File: src/rtl/serial_tx_frame_if.sv
// Handshake and line signals of the serial frame transmitter.
// The master side offers words; the slave side is the transmitter.
interface serial_tx_frame_if #(
  parameter int WIDTH = 8
);
  logic [WIDTH-1:0] data_in;
  logic             load_req;
  logic             ready;
  logic             serial_out;
  logic             busy;
  logic             bit_tick;

  modport master (
    output data_in,
    output load_req,
    input  ready,
    input  serial_out,
    input  busy,
    input  bit_tick
  );

  modport slave (
    input  data_in,
    input  load_req,
    output ready,
    output serial_out,
    output busy,
    output bit_tick
  );
endinterface

File: src/rtl/serial_tx_frame.sv
// Parallel-in, serial-out frame transmitter.
// Sends start bit, WIDTH data bits LSB-first, optional even parity, stop bit.
// Every serial bit lasts BAUD_DIV clocks; the line idles high.
module serial_tx_frame #(
  parameter int WIDTH     = 8,
  parameter int BAUD_DIV  = 4,
  parameter int PARITY_EN = 0
) (
  input  logic               clk,
  input  logic               reset,
  serial_tx_frame_if.slave   bus
);

  localparam int BW = (BAUD_DIV > 1) ? $clog2(BAUD_DIV) : 1;
  localparam int IW = (WIDTH > 1) ? $clog2(WIDTH) : 1;
  localparam logic [BW-1:0] BAUD_LAST = BW'(BAUD_DIV - 1);
  localparam logic [IW-1:0] BIT_LAST  = IW'(WIDTH - 1);

  typedef enum logic [2:0] {
    IDLE   = 3'd0,
    START  = 3'd1,
    DATA   = 3'd2,
    PARITY = 3'd3,
    STOP   = 3'd4
  } state_t;

  state_t           state_q, state_d;
  logic [BW-1:0]    baud_q, baud_d;
  logic [IW-1:0]    bit_q, bit_d;
  logic [WIDTH-1:0] shift_q, shift_d;
  logic             par_q, par_d;
  logic             serial_q, serial_d;
  logic             tick_q, tick_d;
  logic             bit_end;

  // Even parity bit: makes the total number of ones (data + parity) even.
  function automatic logic even_parity(input logic [WIDTH-1:0] word);
    return ^word;
  endfunction

  // Next-state, counter and registered-output decode.
  always_comb begin
    state_d  = state_q;
    baud_d   = baud_q;
    bit_d    = bit_q;
    shift_d  = shift_q;
    par_d    = par_q;
    serial_d = 1'b1;
    tick_d   = 1'b0;
    bit_end  = (baud_q == BAUD_LAST);

    // Baud counter only runs while a frame is in progress and never
    // passes its terminal value.
    if ((state_q == IDLE) || bit_end) begin
      baud_d = '0;
    end else begin
      baud_d = baud_q + BW'(1);
    end

    case (state_q)
      IDLE: begin
        bit_d = '0;
        if (bus.load_req) begin
          state_d = START;
          shift_d = bus.data_in;
          par_d   = even_parity(bus.data_in);
        end else begin
          state_d = IDLE;
        end
      end
      START: begin
        if (bit_end) begin
          state_d = DATA;
        end else begin
          state_d = START;
        end
      end
      DATA: begin
        if (bit_end) begin
          shift_d = shift_q >> 1;
          if (bit_q == BIT_LAST) begin
            bit_d   = '0;
            state_d = (PARITY_EN != 0) ? PARITY : STOP;
          end else begin
            bit_d = bit_q + IW'(1);
          end
        end else begin
          state_d = DATA;
        end
      end
      PARITY: begin
        if (bit_end) begin
          state_d = STOP;
        end else begin
          state_d = PARITY;
        end
      end
      STOP: begin
        if (bit_end) begin
          state_d = IDLE;
        end else begin
          state_d = STOP;
        end
      end
      default: begin
        state_d = IDLE;
      end
    endcase

    // Line level is decoded from the upcoming state so it changes on the
    // same edge as the state, including the accept edge.
    case (state_d)
      IDLE:    serial_d = 1'b1;
      START:   serial_d = 1'b0;
      DATA:    serial_d = shift_d[0];
      PARITY:  serial_d = par_d;
      STOP:    serial_d = 1'b1;
      default: serial_d = 1'b1;
    endcase

    if (state_d != IDLE) begin
      tick_d = (baud_d == BAUD_LAST);
    end else begin
      tick_d = 1'b0;
    end
  end

  // State, counters, shift register and registered outputs.
  always_ff @(posedge clk or negedge reset) begin
    if (!reset) begin
      state_q  <= IDLE;
      baud_q   <= '0;
      bit_q    <= '0;
      shift_q  <= '0;
      par_q    <= 1'b0;
      serial_q <= 1'b1;
      tick_q   <= 1'b0;
    end else begin
      state_q  <= state_d;
      baud_q   <= baud_d;
      bit_q    <= bit_d;
      shift_q  <= shift_d;
      par_q    <= par_d;
      serial_q <= serial_d;
      tick_q   <= tick_d;
    end
  end

  assign bus.ready      = (state_q == IDLE);
  assign bus.busy       = (state_q != IDLE);
  assign bus.serial_out = serial_q;
  assign bus.bit_tick   = tick_q;

endmodule

File: src/flat_wrapper.sv
// flat-port wrapper written by rule: the top's interface ports become plain ports
module serial_tx_frame_flat 
#(
  parameter int WIDTH     = 8,
  parameter int BAUD_DIV  = 4,
  parameter int PARITY_EN = 0
)
  (clk, reset, bus_data_in, bus_load_req, bus_ready, bus_serial_out, bus_busy, bus_bit_tick);
  serial_tx_frame_if #(.WIDTH(WIDTH)) bus_i ();
  input  logic clk;
  input  logic reset;
  input wire logic [$bits(bus_i.data_in)-1:0] bus_data_in;
  input wire logic [$bits(bus_i.load_req)-1:0] bus_load_req;
  output wire logic [$bits(bus_i.ready)-1:0] bus_ready;
  output wire logic [$bits(bus_i.serial_out)-1:0] bus_serial_out;
  output wire logic [$bits(bus_i.busy)-1:0] bus_busy;
  output wire logic [$bits(bus_i.bit_tick)-1:0] bus_bit_tick;
  assign bus_i.data_in = bus_data_in;
  assign bus_i.load_req = bus_load_req;
  assign bus_ready = bus_i.ready;
  assign bus_serial_out = bus_i.serial_out;
  assign bus_busy = bus_i.busy;
  assign bus_bit_tick = bus_i.bit_tick;
  serial_tx_frame #(.WIDTH(WIDTH), .BAUD_DIV(BAUD_DIV), .PARITY_EN(PARITY_EN)) u_core (.clk(clk), .reset(reset), .bus(bus_i));
endmodule
File: config.mk
export PLATFORM = asap7
export DESIGN_NAME = serial_tx_frame_flat
export DESIGN_NICKNAME = d
export VERILOG_FILES = /design/src/rtl/serial_tx_frame_if.sv /design/src/rtl/serial_tx_frame.sv /design/src/flat_wrapper.sv
export SDC_FILE = /design/constraint.sdc
export NUM_CORES = 1
export LEC_CHECK = 0
export BUFFER_PORTS_ARGS = -buffer_cell BUFx2_ASAP7_75t_R
export CORE_ASPECT_RATIO = 1.4
export CORE_UTILIZATION = 55
export CORNER = BC
export CTS_CLUSTER_DIAMETER = 50
export DETAILED_ROUTE_END_ITERATION = 12
export GPL_TIMING_DRIVEN = 0
export HOLD_SLACK_MARGIN = 6.0
export PLACE_DENSITY = 0.78
export SLEW_MARGIN = 20
export SYNTH_ARGS = -nofsm -noshare
export SYNTH_HDL_FRONTEND = slang
export SYNTH_SLANG_ARGS = --single-unit
File: constraint.sdc
# times in ps, capacitances in fF
create_clock -name clk -period 368 [get_ports clk]
set_input_delay 18.4 -clock clk [delete_from_list [all_inputs] [get_ports clk]]
set_output_delay 18.4 -clock clk [all_outputs]
set_load 2 [all_outputs]
File: asap7_excerpts/config.mk
# Some lines of asap7/config.mk
# The design's config.mk overrides what is set with ?=.
export DONT_USE_CELLS          = *x1p*_ASAP7* *xp*_ASAP7*
export DONT_USE_CELLS          += SDF* ICG*
export PLACE_DENSITY ?= 0.60
export MIN_ROUTING_LAYER       ?= M2
export MIN_CLK_ROUTING_LAYER   ?= M4
export MAX_ROUTING_LAYER       ?= M7
File: asap7_excerpts/tech.lef
# Some lines of asap7/lef/asap7_tech_1x_201209.lef
LAYER M2
  TYPE ROUTING ;
  DIRECTION HORIZONTAL ;
  WIDTH 0.018 ;
  PITCH 0.045 0.036 ;
END M2
LAYER M3
  TYPE ROUTING ;
  DIRECTION VERTICAL ;
  PITCH 0.036 ;
  WIDTH 0.018 ;
END M3
LAYER M4
  TYPE ROUTING ;
  DIRECTION HORIZONTAL ;
  PITCH 0.048 ;
  WIDTH 0.024 ;
END M4
LAYER M5
  TYPE ROUTING ;
  DIRECTION VERTICAL ;
  PITCH 0.048 ;
  WIDTH 0.024 ;
END M5
LAYER M6
  TYPE ROUTING ;
  DIRECTION HORIZONTAL ;
  PITCH 0.064 ;
  WIDTH 0.032 ;
END M6
LAYER M7
  TYPE ROUTING ;
  DIRECTION VERTICAL ;
  PITCH 0.064 ;
  WIDTH 0.032 ;
  TYPE ROUTING ;
  DIRECTION VERTICAL ;
END M7
# Some lines of asap7/lef/asap7sc7p5t_28_R_1x_220121a.lef
SITE asap7sc7p5t
  CLASS CORE ;
  SIZE 0.054 BY 0.270 ;
END asap7sc7p5t
File: asap7_excerpts/setRC.tcl
# Some lines of asap7/setRC.tcl
# Resistance in kohm and capacitance in fF, per um of wire. Final timing uses extracted values instead.
set_layer_rc -layer M2 -resistance 4.62311E-02 -capacitance 1.84542E-01
set_layer_rc -layer M3 -resistance 3.63251E-02 -capacitance 1.53955E-01
set_layer_rc -layer M4 -resistance 2.03083E-02 -capacitance 1.89434E-01
set_layer_rc -layer M5 -resistance 1.93005E-02 -capacitance 1.71593E-01
set_layer_rc -layer M6 -resistance 1.18619E-02 -capacitance 1.76146E-01
set_layer_rc -layer M7 -resistance 1.25311E-02 -capacitance 1.47030E-01
set_wire_rc -signal -resistance 3.23151E-02 -capacitance 1.73323E-01
set_wire_rc -clock -resistance 5.13971E-02 -capacitance 1.44549E-01
File: asap7_excerpts/cells.lib
/* Parts of the Liberty data used for synthesis and timing (excerpt, values as in the source).
   Cells: for some kinds of gate, the type with the most total area after synthesis of run 1. It
   also covers part of the worst setup path after synthesis of run 1. Some of that path's arcs have
   their delay table, with only the index points near the path's slews and loads. The other tables
   are samples, cut to their first index points. All files have the units and conditions of the
   first. Everything else is left out. */
/* asap7/lib/NLDM/asap7sc7p5t_AO_RVT_FF_nldm_211120.lib.gz */
library (asap7sc7p5t_AO_RVT_FF_nldm_211120) {
  delay_model : table_lookup;
  capacitive_load_unit (1,ff);
  leakage_power_unit : "1pW";
  time_unit : "1ps";
  voltage_unit : "1V";
  input_threshold_pct_fall : 50;
  input_threshold_pct_rise : 50;
  nom_temperature : 0;
  nom_voltage : 0.77;
  output_threshold_pct_fall : 50;
  output_threshold_pct_rise : 50;
  slew_lower_threshold_pct_fall : 10;
  slew_lower_threshold_pct_rise : 10;
  slew_upper_threshold_pct_fall : 90;
  slew_upper_threshold_pct_rise : 90;
  operating_conditions (PVT_0P77V_0C) {
    process : 1;
    temperature : 0;
    voltage : 0.77;
  }
  cell (AO221x1_ASAP7_75t_R) {
    area : 0.1458;
    leakage_power () {
      value : 77.6341;
    }
    pin (Y) {
      direction : output;
      function : "(A1 * A2) + (B1 * B2) + (C)";
      max_capacitance : 46.08;
    }
    pin (A1) {
      direction : input;
      capacitance : 0.524398;
    }
    pin (A2) {
      direction : input;
      capacitance : 0.490212;
    }
    pin (B1) {
      direction : input;
      capacitance : 0.570435;
    }
    pin (B2) {
      direction : input;
      capacitance : 0.537586;
    }
    pin (C) {
      direction : input;
      capacitance : 0.534412;
    }
  }
}
/* asap7/lib/NLDM/asap7sc7p5t_SIMPLE_RVT_FF_nldm_211120.lib.gz */
library (asap7sc7p5t_SIMPLE_RVT_FF_nldm_250407) {
  lu_table_template (delay_template_7x7) {
    variable_1 : input_net_transition;
    variable_2 : total_output_net_capacitance;
  }
  power_lut_template (power_template_7x7) {
    variable_1 : input_transition_time;
    variable_2 : total_output_net_capacitance;
  }
  cell (AND3x1_ASAP7_75t_R) {
    area : 0.08748;
    pin (Y) {
      direction : output;
      function : "(A * B * C)";
      max_capacitance : 46.08;
      timing () {
        related_pin : "B";
        timing_sense : positive_unate;
        timing_type : combinational;
        cell_fall (delay_template_7x7) {
          index_1 ("10, 20");
          index_2 ("0.72, 1.44");
          values ( \
            "12.4947, 14.4225", \
            "15.1641, 17.1399" \
          );
        }
      }
    }
    pin (A) {
      direction : input;
      capacitance : 0.653322;
    }
    pin (B) {
      direction : input;
      capacitance : 0.612447;
    }
    pin (C) {
      direction : input;
      capacitance : 0.645417;
    }
  }
  cell (OR2x6_ASAP7_75t_R) {
    area : 0.17496;
    pin (Y) {
      direction : output;
      function : "(A) + (B)";
      max_capacitance : 184.32;
      timing () {
        related_pin : "A";
        timing_sense : positive_unate;
        timing_type : combinational;
        cell_fall (delay_template_7x7) {
          index_1 ("20, 40");
          index_2 ("2.88, 5.76");
          values ( \
            "22.7195, 24.7226", \
            "27.9957, 30.0541" \
          );
        }
      }
    }
    pin (A) {
      direction : input;
      capacitance : 1.11296;
    }
    pin (B) {
      direction : input;
      capacitance : 1.10821;
    }
  }
  cell (OR3x2_ASAP7_75t_R) {
    area : 0.10206;
    pin (Y) {
      direction : output;
      function : "(A) + (B) + (C)";
      max_capacitance : 92.16;
      timing () {
        related_pin : "C";
        timing_sense : positive_unate;
        timing_type : combinational;
        cell_fall (delay_template_7x7) {
          index_1 ("5, 10, 20");
          index_2 ("2.88, 5.76");
          values ( \
            "27.352, 32.0677", \
            "28.2422, 32.9567", \
            "29.9376, 34.6591" \
          );
        }
      }
    }
    pin (A) {
      direction : input;
      capacitance : 0.654571;
    }
    pin (B) {
      direction : input;
      capacitance : 0.613134;
    }
    pin (C) {
      direction : input;
      capacitance : 0.643408;
    }
  }
  cell (OR3x4_ASAP7_75t_R) {
    area : 0.13122;
    pin (Y) {
      direction : output;
      function : "(A) + (B) + (C)";
      max_capacitance : 184.32;
      timing () {
        related_pin : "C";
        timing_sense : positive_unate;
        timing_type : combinational;
        cell_fall (delay_template_7x7) {
          index_1 ("5, 10, 20, 40");
          index_2 ("2.88, 5.76, 11.52");
          values ( \
            "34.1687, 37.5568, 42.9987", \
            "35.1063, 38.4922, 43.9326", \
            "36.7885, 40.1743, 45.6113", \
            "40.102, 43.4789, 48.9102" \
          );
        }
      }
    }
    pin (A) {
      direction : input;
      capacitance : 0.654447;
    }
    pin (B) {
      direction : input;
      capacitance : 0.61331;
    }
    pin (C) {
      direction : input;
      capacitance : 0.642274;
    }
  }
  cell (XNOR2x2_ASAP7_75t_R) {
    area : 0.16038;
    cell_leakage_power : 154.365;
    leakage_power () {
      value : 154.365;
    }
    pin (Y) {
      direction : output;
      function : "(A * B) + (!A * !B)";
      max_capacitance : 92.16;
      internal_power () {
        related_pin : "B";
        rise_power (power_template_7x7) {
          index_1 ("5, 10, 20");
          index_2 ("1.44, 2.88");
          values ( \
            "1.28126, 1.30148", \
            "1.26902, 1.28803", \
            "1.2616, 1.28099" \
          );
        }
      }
    }
    pin (A) {
      direction : input;
      capacitance : 1.08224;
    }
    pin (B) {
      direction : input;
      capacitance : 1.01434;
    }
  }
}
/* asap7/lib/NLDM/asap7sc7p5t_SEQ_RVT_FF_nldm_220123.lib */
library (asap7sc7p5t_SEQ_RVT_FF_nldm_220123) {
  lu_table_template (delay_template_7x7) {
    variable_1 : input_net_transition;
    variable_2 : total_output_net_capacitance;
  }
  power_lut_template (passive_power_template_7x1) {
    variable_1 : input_transition_time;
  }
  cell (DFFASRHQNx1_ASAP7_75t_R) {
    area : 0.37908;
    leakage_power () {
      value : 190.671;
    }
    pin (QN) {
      direction : output;
      function : "IQN";
      max_capacitance : 46.08;
      timing () {
        related_pin : "CLK";
        timing_sense : non_unate;
        timing_type : rising_edge;
        cell_fall (delay_template_7x7) {
          index_1 ("5, 10");
          index_2 ("1.44, 2.88, 5.76");
          values ( \
            "40.4407, 46.7566, 56.3899", \
            "41.9779, 48.2945, 57.9249" \
          );
        }
      }
    }
    pin (CLK) {
      direction : input;
      capacitance : 0.503152;
      internal_power () {
        when : "(!D * !RESETN * !SETN * !QN)";
        rise_power (passive_power_template_7x1) {
          index_1 ("5, 10");
          values ( \
            "0.3345, 0.32966" \
          );
        }
      }
    }
    pin (D) {
      direction : input;
      capacitance : 0.623429;
    }
    pin (RESETN) {
      direction : input;
      capacitance : 0.802909;
    }
    pin (SETN) {
      direction : input;
      capacitance : 1.16446;
    }
    ff (IQN,IQNN) {
      clear : "!SETN";
      clocked_on : "CLK";
      next_state : "!D";
      preset : "!RESETN";
    }
  }
}
# Cells and area after synthesis of run 1, for the excerpt's cell types
[synth_cells_by_type]
columns = ["cell_type", "n", "total_area_um2"]
rows = [
  ["DFFASRHQNx1", 19, 7.203],
  ["XNOR2x2", 7, 1.123],
  ["AO221x1", 6, 0.875],
  ["AND3x1", 6, 0.525],
  ["OR2x6", 1, 0.175],
  ["OR3x4", 1, 0.131],
  ["OR3x2", 1, 0.102],
  ["other types (26)", 66, 5.642],
  ["all cells", 107, 15.776],
]

# Cell delays on the worst setup path before layout of run 1
# Ideal clock, no wire load.
[synth_launch]
path_kind = "register to register"
launch_clk_at_ps = 0.0
[synth_arcs]
columns = ["cell_type", "arc", "edge_in_out", "in_slew_ps", "fanout", "load_cap_fF", "cell_delay_ps", "out_arrival_ps"]
rows = [
  ["DFFASRHQNx1", "CLK -> QN", "rise -> fall", 0.0, 6, 5.15, 52.8, 52.8],
  ["OR2x6", "A -> Y", "fall -> fall", 37.6, 5, 3.47, 27.8, 80.6],
  ["OR3x2", "C -> Y", "fall -> fall", 9.4, 7, 5.04, 31.7, 112.2],
  ["OR3x4", "C -> Y", "fall -> fall", 19.3, 1, 0.60, 34.0, 146.2],
  ["AND3x1", "B -> Y", "fall -> fall", 11.0, 1, 0.62, 12.5, 158.7],
]
[synth_path_end]
t_arrival_ps = 158.7
required_ps = 362.9
setup_slack_ps = 204.2

==> out/qor.yml, run 1 <==
outcome: "complete, no violations"
seq_area_frac_synth_pct: 45.7
io_pins: 15
start_kind: "flip-flop"
overflow: 0
drive_above_1_share_pct: 39.4
fp.coreArea_sq_um: 27.8
grt.total_usage_pct: 6.73
cts_made_buffers: 3
rows: 23
place_area_sq_um: 18.9
drv_cap: 0
ys.flop_type: "DFFASRHQNx1"
tightest_slew_ps: 59.2
relSlewSlack_pct: 81.5
die-area_sq_um: 54.4
clk_path_buf_depth: 2
leakagePower_nw: 9.66
highest_layer: "M5"
endpoint_kind: "output port"
drcViolationCount: 0
htree_levels: 1
power_density_nw_per_um2: 17700
hp-class: "input port to asynchronous set/reset pin"
reg2reg_from: "u_core.baud_q[0]"
synth_area_leaders: "DFFASRHQNx1, XNOR2x2, AO221x1"
critPathRequiredTime_ps: 350
grt_setup_unrepaired: "false"
fin_skew_ps: 2.56
first_pass_iters: 5
grt_pass1_vias: 1124
final_util_pct: 72.2
worstSkewPairLatency_ps: 34
synth_top_cell_by_area: "DFFASRHQNx1"
async_flop_share_pct: 100
syn_inst: 107
final_common_cell: "BUFx2"
gp_congestion: 0.482
num_vias: 1130
drtAntennaViolNets: 0
port_buffers: 14
dp_hpwl_um: 196
setup_violations: 0
wl_per_cell_um: 1.38
fin_setup_tns_ps: 0
synth_area_sq_um: 15.8
path_cells: "BUFx4f > AND2x2 > NAND2x2 > INVx1 > BUFx2"
fin_hold_ws_ps: 6.40
dr_wl_m3_um: 149
wirelength_um: 278
die_h_um: 8.34
crit-reg2reg-capture: "u_core.shift_q[5]"
root_buffer: "BUFx2"
ir_worst_vdd_mv: 7.06
initial_core_util_pct: 56.7
grt_max_degree: 19
design_area_sq_um: 20.1
nets: 167
fmax_ghz: 5.31
finalHoldViolCount: 0
cp_slowest_stage_delay_ps: 48
fin_crit_sh_pct: 51.2
layout_common_cells: "BUFx2, DFFASRHQNx1, TIEHIx1"
synth_area_per_cell_sq_um: 0.147
diodes: 0
wl_m2_um: 89
r2r_cells: 4
viasPerCell: 5.62
path_clk_slew_ps: 24
drt-initial-drc-count: 34
drv_slew: 0
yosys_register_bits: 19
die_w_um: 6.53
r2r_slack_ps: 193
cts_sinks: 19
synth_top_area_share_pct: 45.7
cpMaxStageDelayCell: "DFFASRHQNx1"
crit_fanout: 10
layout_setup_ws_ps: 180
critPathKind: "flip-flop to output port"
ys_types: 33
period_needed_ps: 188
yosysWarnings: 1
syn_to_final_growth_pct: 27.4
cp.arrival_ps: 170
postCtsSetupRepairBufs: 0
dpl_worst_slack_ps: 197
cts_tree: "built"
wl_m4_um: 21
grt_pass1_wl_um: 465
==> cells in the mapped netlist (2+ instances only) <==
cell type	instances
OA21x2	4
AO21x1	3
OR3x1	4
DFFASRHQNx1	19
AO221x1	6
AND3x1	6
NOR2x1	6
NAND2x1	4
XNOR2x2	7
AND2x2	8
INVx1	17
AND4x1	2
==> worst max-delay path by stage <==
stage                            startpoint               to  slack, ps  cells past startpoint
after floorplan            u_core.baud_q[0]  u_core.bit_q[1]        204                      4
final                     u_core.state_q[0]        bus_ready        180                      5
after detailed placement   u_core.baud_q[0]  u_core.bit_q[1]        197                      4
after global placement     u_core.baud_q[0]  u_core.bit_q[1]        198                      4
after CTS                 u_core.state_q[0]        bus_ready        180                      5
after global routing      u_core.state_q[0]        bus_ready        174                      5
==> what timing repair did <==
action	4_1_cts	5_1_grt
hold buffers	12	0
endpoints found under the hold margin	27	0
resized for setup	0	0
endpoints found under the setup margin	0	0
==> power breakdown <==
part,internal (mW),switching [mW],total (mW),leakage [nW]
Combinational,0.0905,0.0897,0.180,7.37
Sequential,0.114,0.0219,0.136,2.11
Clock,0.0146,0.0245,0.0391,0.174
==> cell type report <==
type,instances,area (sq um)
repair buffers,26,1.90
well taps,46,1.34
tie cells,19,0.831
clock buffers,4,0.292
inverters,17,0.744
flip-flops and latches,19,7.20
fillers,160,7.74
plain buffers,3,0.277
multi-input cells,67,7.51
==> logic make-up (layout without fill, tap and decap cells) <==
kind of cell,after synthesis,after routing,synth area share (%)
flops,19,19,45.7
xor+xnor,8,8,8.13
simple gates,38,38,23.3
buf+inv,20,50,6.47
other cells,1,19,0.277
compound gates,21,21,16.2
==> critical path: cells and delay by family (launching register included) <==
kind,cells,cell delay (ps)
buf+inv,3,50
flops,1,48
simple gates,2,37
==> flip-flops by register name, summed over array words and instances, names as in the netlist <==
register	count
u_core.par_q	1
u_core.state_q	3
u_core.shift_q	8
u_core.baud_q	2
u_core.bus.serial_out	1
u_core.bus.bit_tick	1
u_core.bit_q	3
==> stage by stage <==
stage / cells / total power [mW]
floorplan: 125 / 0.287
global placement: 185 / 0.312
detailed placement: 185 / 0.314
CTS: 201 / 0.355
global route: 201 / 0.366
finish: 201 / 0.355
==> metal layers <==
layer	GRT usage, %	vias up
M2	12.4	607
M7	0	-
M3	15.3	65
M4	1.56	20
M1	-	438
M6	0	0
M5	3.24	0
(Power assumes the default switching activity.)
==> run 2, diff against run 1 <==
clock period = 190 ps   (was 368 ps; I/O delays follow)
==> out/qor.yml, run 2 (same netlist as run 1, synthesis figures left out) <==
relSlewSlack_pct: 80.6  # -0.89 points
power_density_nw_per_um2: 33400  # +89%
htree_levels: 1  # unchanged
final_common_cell: "BUFx2"
drcViolationCount: 0  # unchanged
largest_reg_flops: 8  # unchanged
crit_fanout: 10  # unchanged
post_cts_resized: 0  # unchanged
layout_common_cells: "BUFx2, DFFASRHQNx1, TIEHIx1"
finalHoldViolCount: 0  # unchanged
outcome: "complete, no violations"
dp_hpwl_um: 196  # unchanged
grt_max_degree: 20  # +1
path_cells: "BUFx4f > AND2x2 > NAND2x2 > INVx1 > BUFx2"
grt.total_usage_pct: 6.78  # +0.054 points
fin_skew_ps: 2.67  # +0.107 ps
fin_hold_ws_ps: 12.7  # +6.32 ps
worstSkewPairLatency_ps: 34  # about the same
wl_per_cell_um: 1.38  # -0.37%
die_w_um: 6.53  # unchanged
diodes: 0  # unchanged
hold-path-cell-count: 4
fin_crit_sh_pct: 94.5
design_area_sq_um: 20.7  # +2.9%
power.total_uw: 691  # +95%
cts_sinks: 19  # unchanged
fp.coreArea_sq_um: 27.8  # unchanged
cts_tree: "built"
wl_m2_um: 95  # +6.7%
hp-class: "input port to flip-flop"
max_flop_register: "u_core.shift_q"
fin_cells: 209  # +4.0%
cpMaxStageDelayCell: "DFFASRHQNx1"
io_pins: 15  # unchanged
top_regs: "u_core.shift_q x8, u_core.bit_q x3, u_core.state_q x3"
drt-initial-drc-count: 37  # +8.8%
dr_wl_m3_um: 158  # +6.0%
cts_made_buffers: 3  # unchanged
place_area_sq_um: 18.9  # unchanged
place_inst: 185  # unchanged
wirelength_um: 288  # +3.6%
initial_core_util_pct: 56.7  # unchanged
postCtsSetupRepairBufs: 0  # unchanged
tightest_slew_ps: 62.1  # +2.84 ps
die-area_sq_um: 54.4  # unchanged
port_buffers: 14  # unchanged
fin_setup_tns_ps: 0  # unchanged
die_h_um: 8.34  # unchanged
cp.arrival_ps: 170  # about the same
grt_setup_unrepaired: "false"
ctsHoldBuffers: 19  # +7
syn_to_final_growth_pct: 31.0
cp_slowest_stage_delay_ps: 48  # about the same
rows: 23  # unchanged
root_buffer: "BUFx2"
viasPerCell: 5.67  # +0.94%
leakagePower_nw: 10.0  # +3.6%
first_pass_iters: 4  # -1
critPathRequiredTime_ps: 181  # -169 ps
path_clk_slew_ps: 24  # about the same
drtAntennaViolNets: 0  # unchanged
drv_cap: 0  # unchanged
grt_pass1_wl_um: 473  # +1.7%
start_kind: "flip-flop"
fmax_ghz: 5.57
nets: 175  # +4.8%
r2r_cells: 4  # unchanged
drive_above_1_share_pct: 42.3  # +3.0 points
gp_congestion: 0.482  # unchanged
wl_m4_um: 20  # -4.8%
drv_slew: 0  # unchanged
overflow: 0  # unchanged
period_needed_ps: 180
num_vias: 1186  # +5.0%
endpoint_kind: "output port"
clk_path_buf_depth: 2  # unchanged
ir_worst_vdd_mv: 13.8  # +96%
setup_violations: 0  # unchanged
critPathKind: "flip-flop to output port"
grt_pass1_vias: 1142  # +1.6%
[run 2: power by group]
part           leakage (nW)  internal (mW)  switching (mW)
Clock                 0.174         0.0282          0.0471
Sequential             2.11          0.220          0.0424
Combinational          7.72          0.178           0.175
Total                  10.0          0.426           0.264
[run 2: worst paths after layout]
path,startpoint,end,slack [ps]
worst max register to register,u_core.baud_q[0],u_core.shift_q[1],14
max in group asynchronous,reset,u_core.bus.serial_out,143
min in group asynchronous,reset,u_core.state_q[1],15
worst min register to register,u_core.bit_q[2],u_core.bit_q[2],45
worst max-delay path,u_core.state_q[0],bus_ready,10
worst min-delay path,bus_data_in[7],u_core.shift_q[7],13
[run 2: critical path, delay by kind of cell, from the launching register on]
| kind | cells | cell delay (ps) |
|---|---|---|
| buffers and inverters | 3 | 50 |
| AND/OR/NAND/NOR | 2 | 37 |
| flip-flops | 1 | 48 |
[run 2: routing by layer]
layer  GRT usage (%)  part of all wire, %  vias up
M7                 0                    0        -
M5              3.24                  4.9        0
M1                 -                    -      454
M2              12.9                   33      659
M3              15.1                   55       60
M6                 0                    0        0
M4              1.63                  6.9       13
[run 2: final cells by class]
| type | count | area (sq um) |
|---|---|---|
| plain buffers | 3 | 0.277 |
| clock buffers | 4 | 0.292 |
| fillers | 154 | 7.16 |
| inverters | 17 | 0.744 |
| multi-input cells | 67 | 7.51 |
| flip-flops and latches | 19 | 7.20 |
| well taps | 46 | 1.34 |
| tie cells | 19 | 0.831 |
| repair buffers | 34 | 2.48 |
[run 2: per-stage QoR]
stage	utilization, %	setup WS (ps)
6_report	74.3	10.4
3_3_place_gp	68.0	20.5
2_1_floorplan	-	26.2
3_5_place_dp	68.0	18.9
4_1_cts	74.0	10.7
5_1_grt	74.3	4.51
==> run 3, diff against run 2 <==
clock period = 210 ps   (was 190 ps; I/O delays follow)
==> out/qor.yml, run 3 (same netlist as run 1, synthesis figures left out) <==
hp-class: "input port to flip-flop"
start_kind: "flip-flop"
die_w_um: 6.53  # unchanged
die_h_um: 8.34  # unchanged
power_frac_seq_pct: 38.1  # about the same
cts_sinks: 19  # unchanged
r2r_cells: 4  # unchanged
layout_setup_ws_ps: 29.4  # +19.0 ps
layout_common_cells: "BUFx2, DFFASRHQNx1, TIEHIx1"
initial_core_util_pct: 56.7  # unchanged
design_area_sq_um: 20.6  # -0.35%
tightest_slew_ps: 62.2  # +0.160 ps
drv_slew: 0  # unchanged
num_vias: 1180  # -0.51%
grt_max_degree: 20  # unchanged
cp-endpoint: "bus_ready"
dr_wl_m3_um: 155  # -1.9%
swShare_pct: 38.3  # about the same
leakagePower_nw: 9.96  # -0.43%
dp_hpwl_um: 196  # unchanged
crit_fanout: 10  # unchanged
dpl_worst_slack_ps: 38.9  # +20.0 ps
reg2reg_from: "u_core.baud_q[0]"
port_buffers: 14  # unchanged
fin_skew_ps: 2.69  # +0.0188 ps
cp_slowest_stage_delay_ps: 48  # about the same
outcome: "complete, no violations"
nets: 174  # -0.57%
p_sw_uw: 239  # -9.6%
period_needed_ps: 181
drive_above_1_share_pct: 42.0  # -0.36 points
overflow: 0  # unchanged
viasPerCell: 5.67  # about the same
drv_cap: 0  # unchanged
grt.total_usage_pct: 6.78  # unchanged
drt-initial-drc-count: 36  # -2.7%
cts_made_buffers: 3  # unchanged
cts_tree: "built"
power_density_nw_per_um2: 30300  # -9.3%
path_clk_slew_ps: 24  # about the same
fp.coreArea_sq_um: 27.8  # unchanged
wl_m4_um: 19  # -5.0%
grt_pass1_vias: 1142  # unchanged
wirelength_um: 285  # -1.0%
wl_m2_um: 94  # -1.1%
drcViolationCount: 0  # unchanged
fmax_ghz: 5.54
wl_per_cell_um: 1.37  # -0.57%
max_flop_register: "u_core.shift_q"
path_cells: "BUFx4f > AND2x2 > NAND2x2 > INVx1 > BUFx2"
p_comb_share_pct: 51.0  # about the same
place_area_sq_um: 18.9  # unchanged
die-area_sq_um: 54.4  # unchanged
htree_levels: 1  # unchanged
fin_hold_ws_ps: 8.65  # -4.07 ps
cpMaxStageDelayCell: "DFFASRHQNx1"
ir_worst_vdd_mv: 12.5  # -9.6%
p_int_uw: 385  # -9.6%
cp.arrival_ps: 170  # about the same
crit-reg2reg-capture: "u_core.shift_q[1]"
endpoint_kind: "output port"
syn_to_final_growth_pct: 30.6
gp_congestion: 0.482  # unchanged
first_pass_iters: 4  # unchanged
top_regs: "u_core.shift_q x8, u_core.bit_q x3, u_core.state_q x3"
relSlewSlack_pct: 80.6  # about the same
critPathKind: "flip-flop to output port"
worstSkewPairLatency_ps: 34  # about the same
setup_violations: 0  # unchanged
root_buffer: "BUFx2"
diodes: 0  # unchanged
pwr-share-clk_pct: 10.9  # about the same
final_common_cell: "BUFx2"
fin_crit_sh_pct: 86.0
clk_path_buf_depth: 2  # unchanged
rows: 23  # unchanged
drtAntennaViolNets: 0  # unchanged
critPathRequiredTime_ps: 200  # +19 ps
grt_pass1_wl_um: 473  # unchanged
io_pins: 15  # unchanged
grt_setup_unrepaired: "false"
finalHoldViolCount: 0  # unchanged
largest_reg_flops: 8  # unchanged
r2r_slack_ps: 34  # +20 ps
fin_setup_tns_ps: 0  # unchanged
critPathLaunch: "u_core.state_q[0]"
run 3: final cells by class:
cell class,instances,area (sq um)
tap,46,1.34
sequential,19,7.20
buffer,3,0.277
inverter,17,0.744
tie,19,0.831
fill,152,7.23
multi-input combinational,67,7.51
timing repair buffer,33,2.41
clock buffer,4,0.292
run 3: timing repair:
action,CTS,global route
setup buffers,0,0
hold buffers,19,0
endpoints found under the hold margin,28,0
resized for setup,0,0
run 3: worst min path at each step:
stage                    from                    end  slack (ps)  cells past startpoint
6_report       bus_data_in[0]      u_core.shift_q[0]           9                      3
3_5_place_dp            reset      u_core.state_q[1]          20                      1
5_1_grt        bus_data_in[0]      u_core.shift_q[0]           7                      3
3_3_place_gp            reset    u_core.bus.bit_tick          19                      1
2_1_floorplan           reset  u_core.bus.serial_out         -15                      0
4_1_cts        bus_data_in[0]      u_core.shift_q[0]           8                      3
run 3: power by group through the flow:
stage | logic, mW | registers [mW] | clock network [mW]
finish | 0.319 | 0.238 | 0.0682
global route | 0.331 | 0.240 | 0.0733
CTS | 0.318 | 0.238 | 0.0689
detailed placement | 0.308 | 0.242 | 0
global placement | 0.305 | 0.241 | 0
floorplan | 0.264 | 0.238 | 0
run 3: metal layers:
layer	track usage, %	share of wire, %
M7	0	0
M6	0	0
M5	3.24	5.3
M4	1.63	6.7
M3	15.1	54
M2	12.9	33
run 3: per-stage QoR:
| step | util (%) | std cells | power, mW |
|---|---|---|---|
| final | 74.0 | 208 | 0.625 |
| after global routing | 74.0 | 208 | 0.645 |
| after CTS | 74.0 | 208 | 0.624 |
| after detailed placement | 68.0 | 185 | 0.550 |
| after global placement | 68.0 | 185 | 0.546 |
| after floorplan | - | 125 | 0.502 |
run 3: critical path: cells and delay by family (launching register included):
| family | cells | cell delay, ps |
|---|---|---|
| flops | 1 | 48 |
| buf+inv | 3 | 50 |
| simple gates | 2 | 37 |
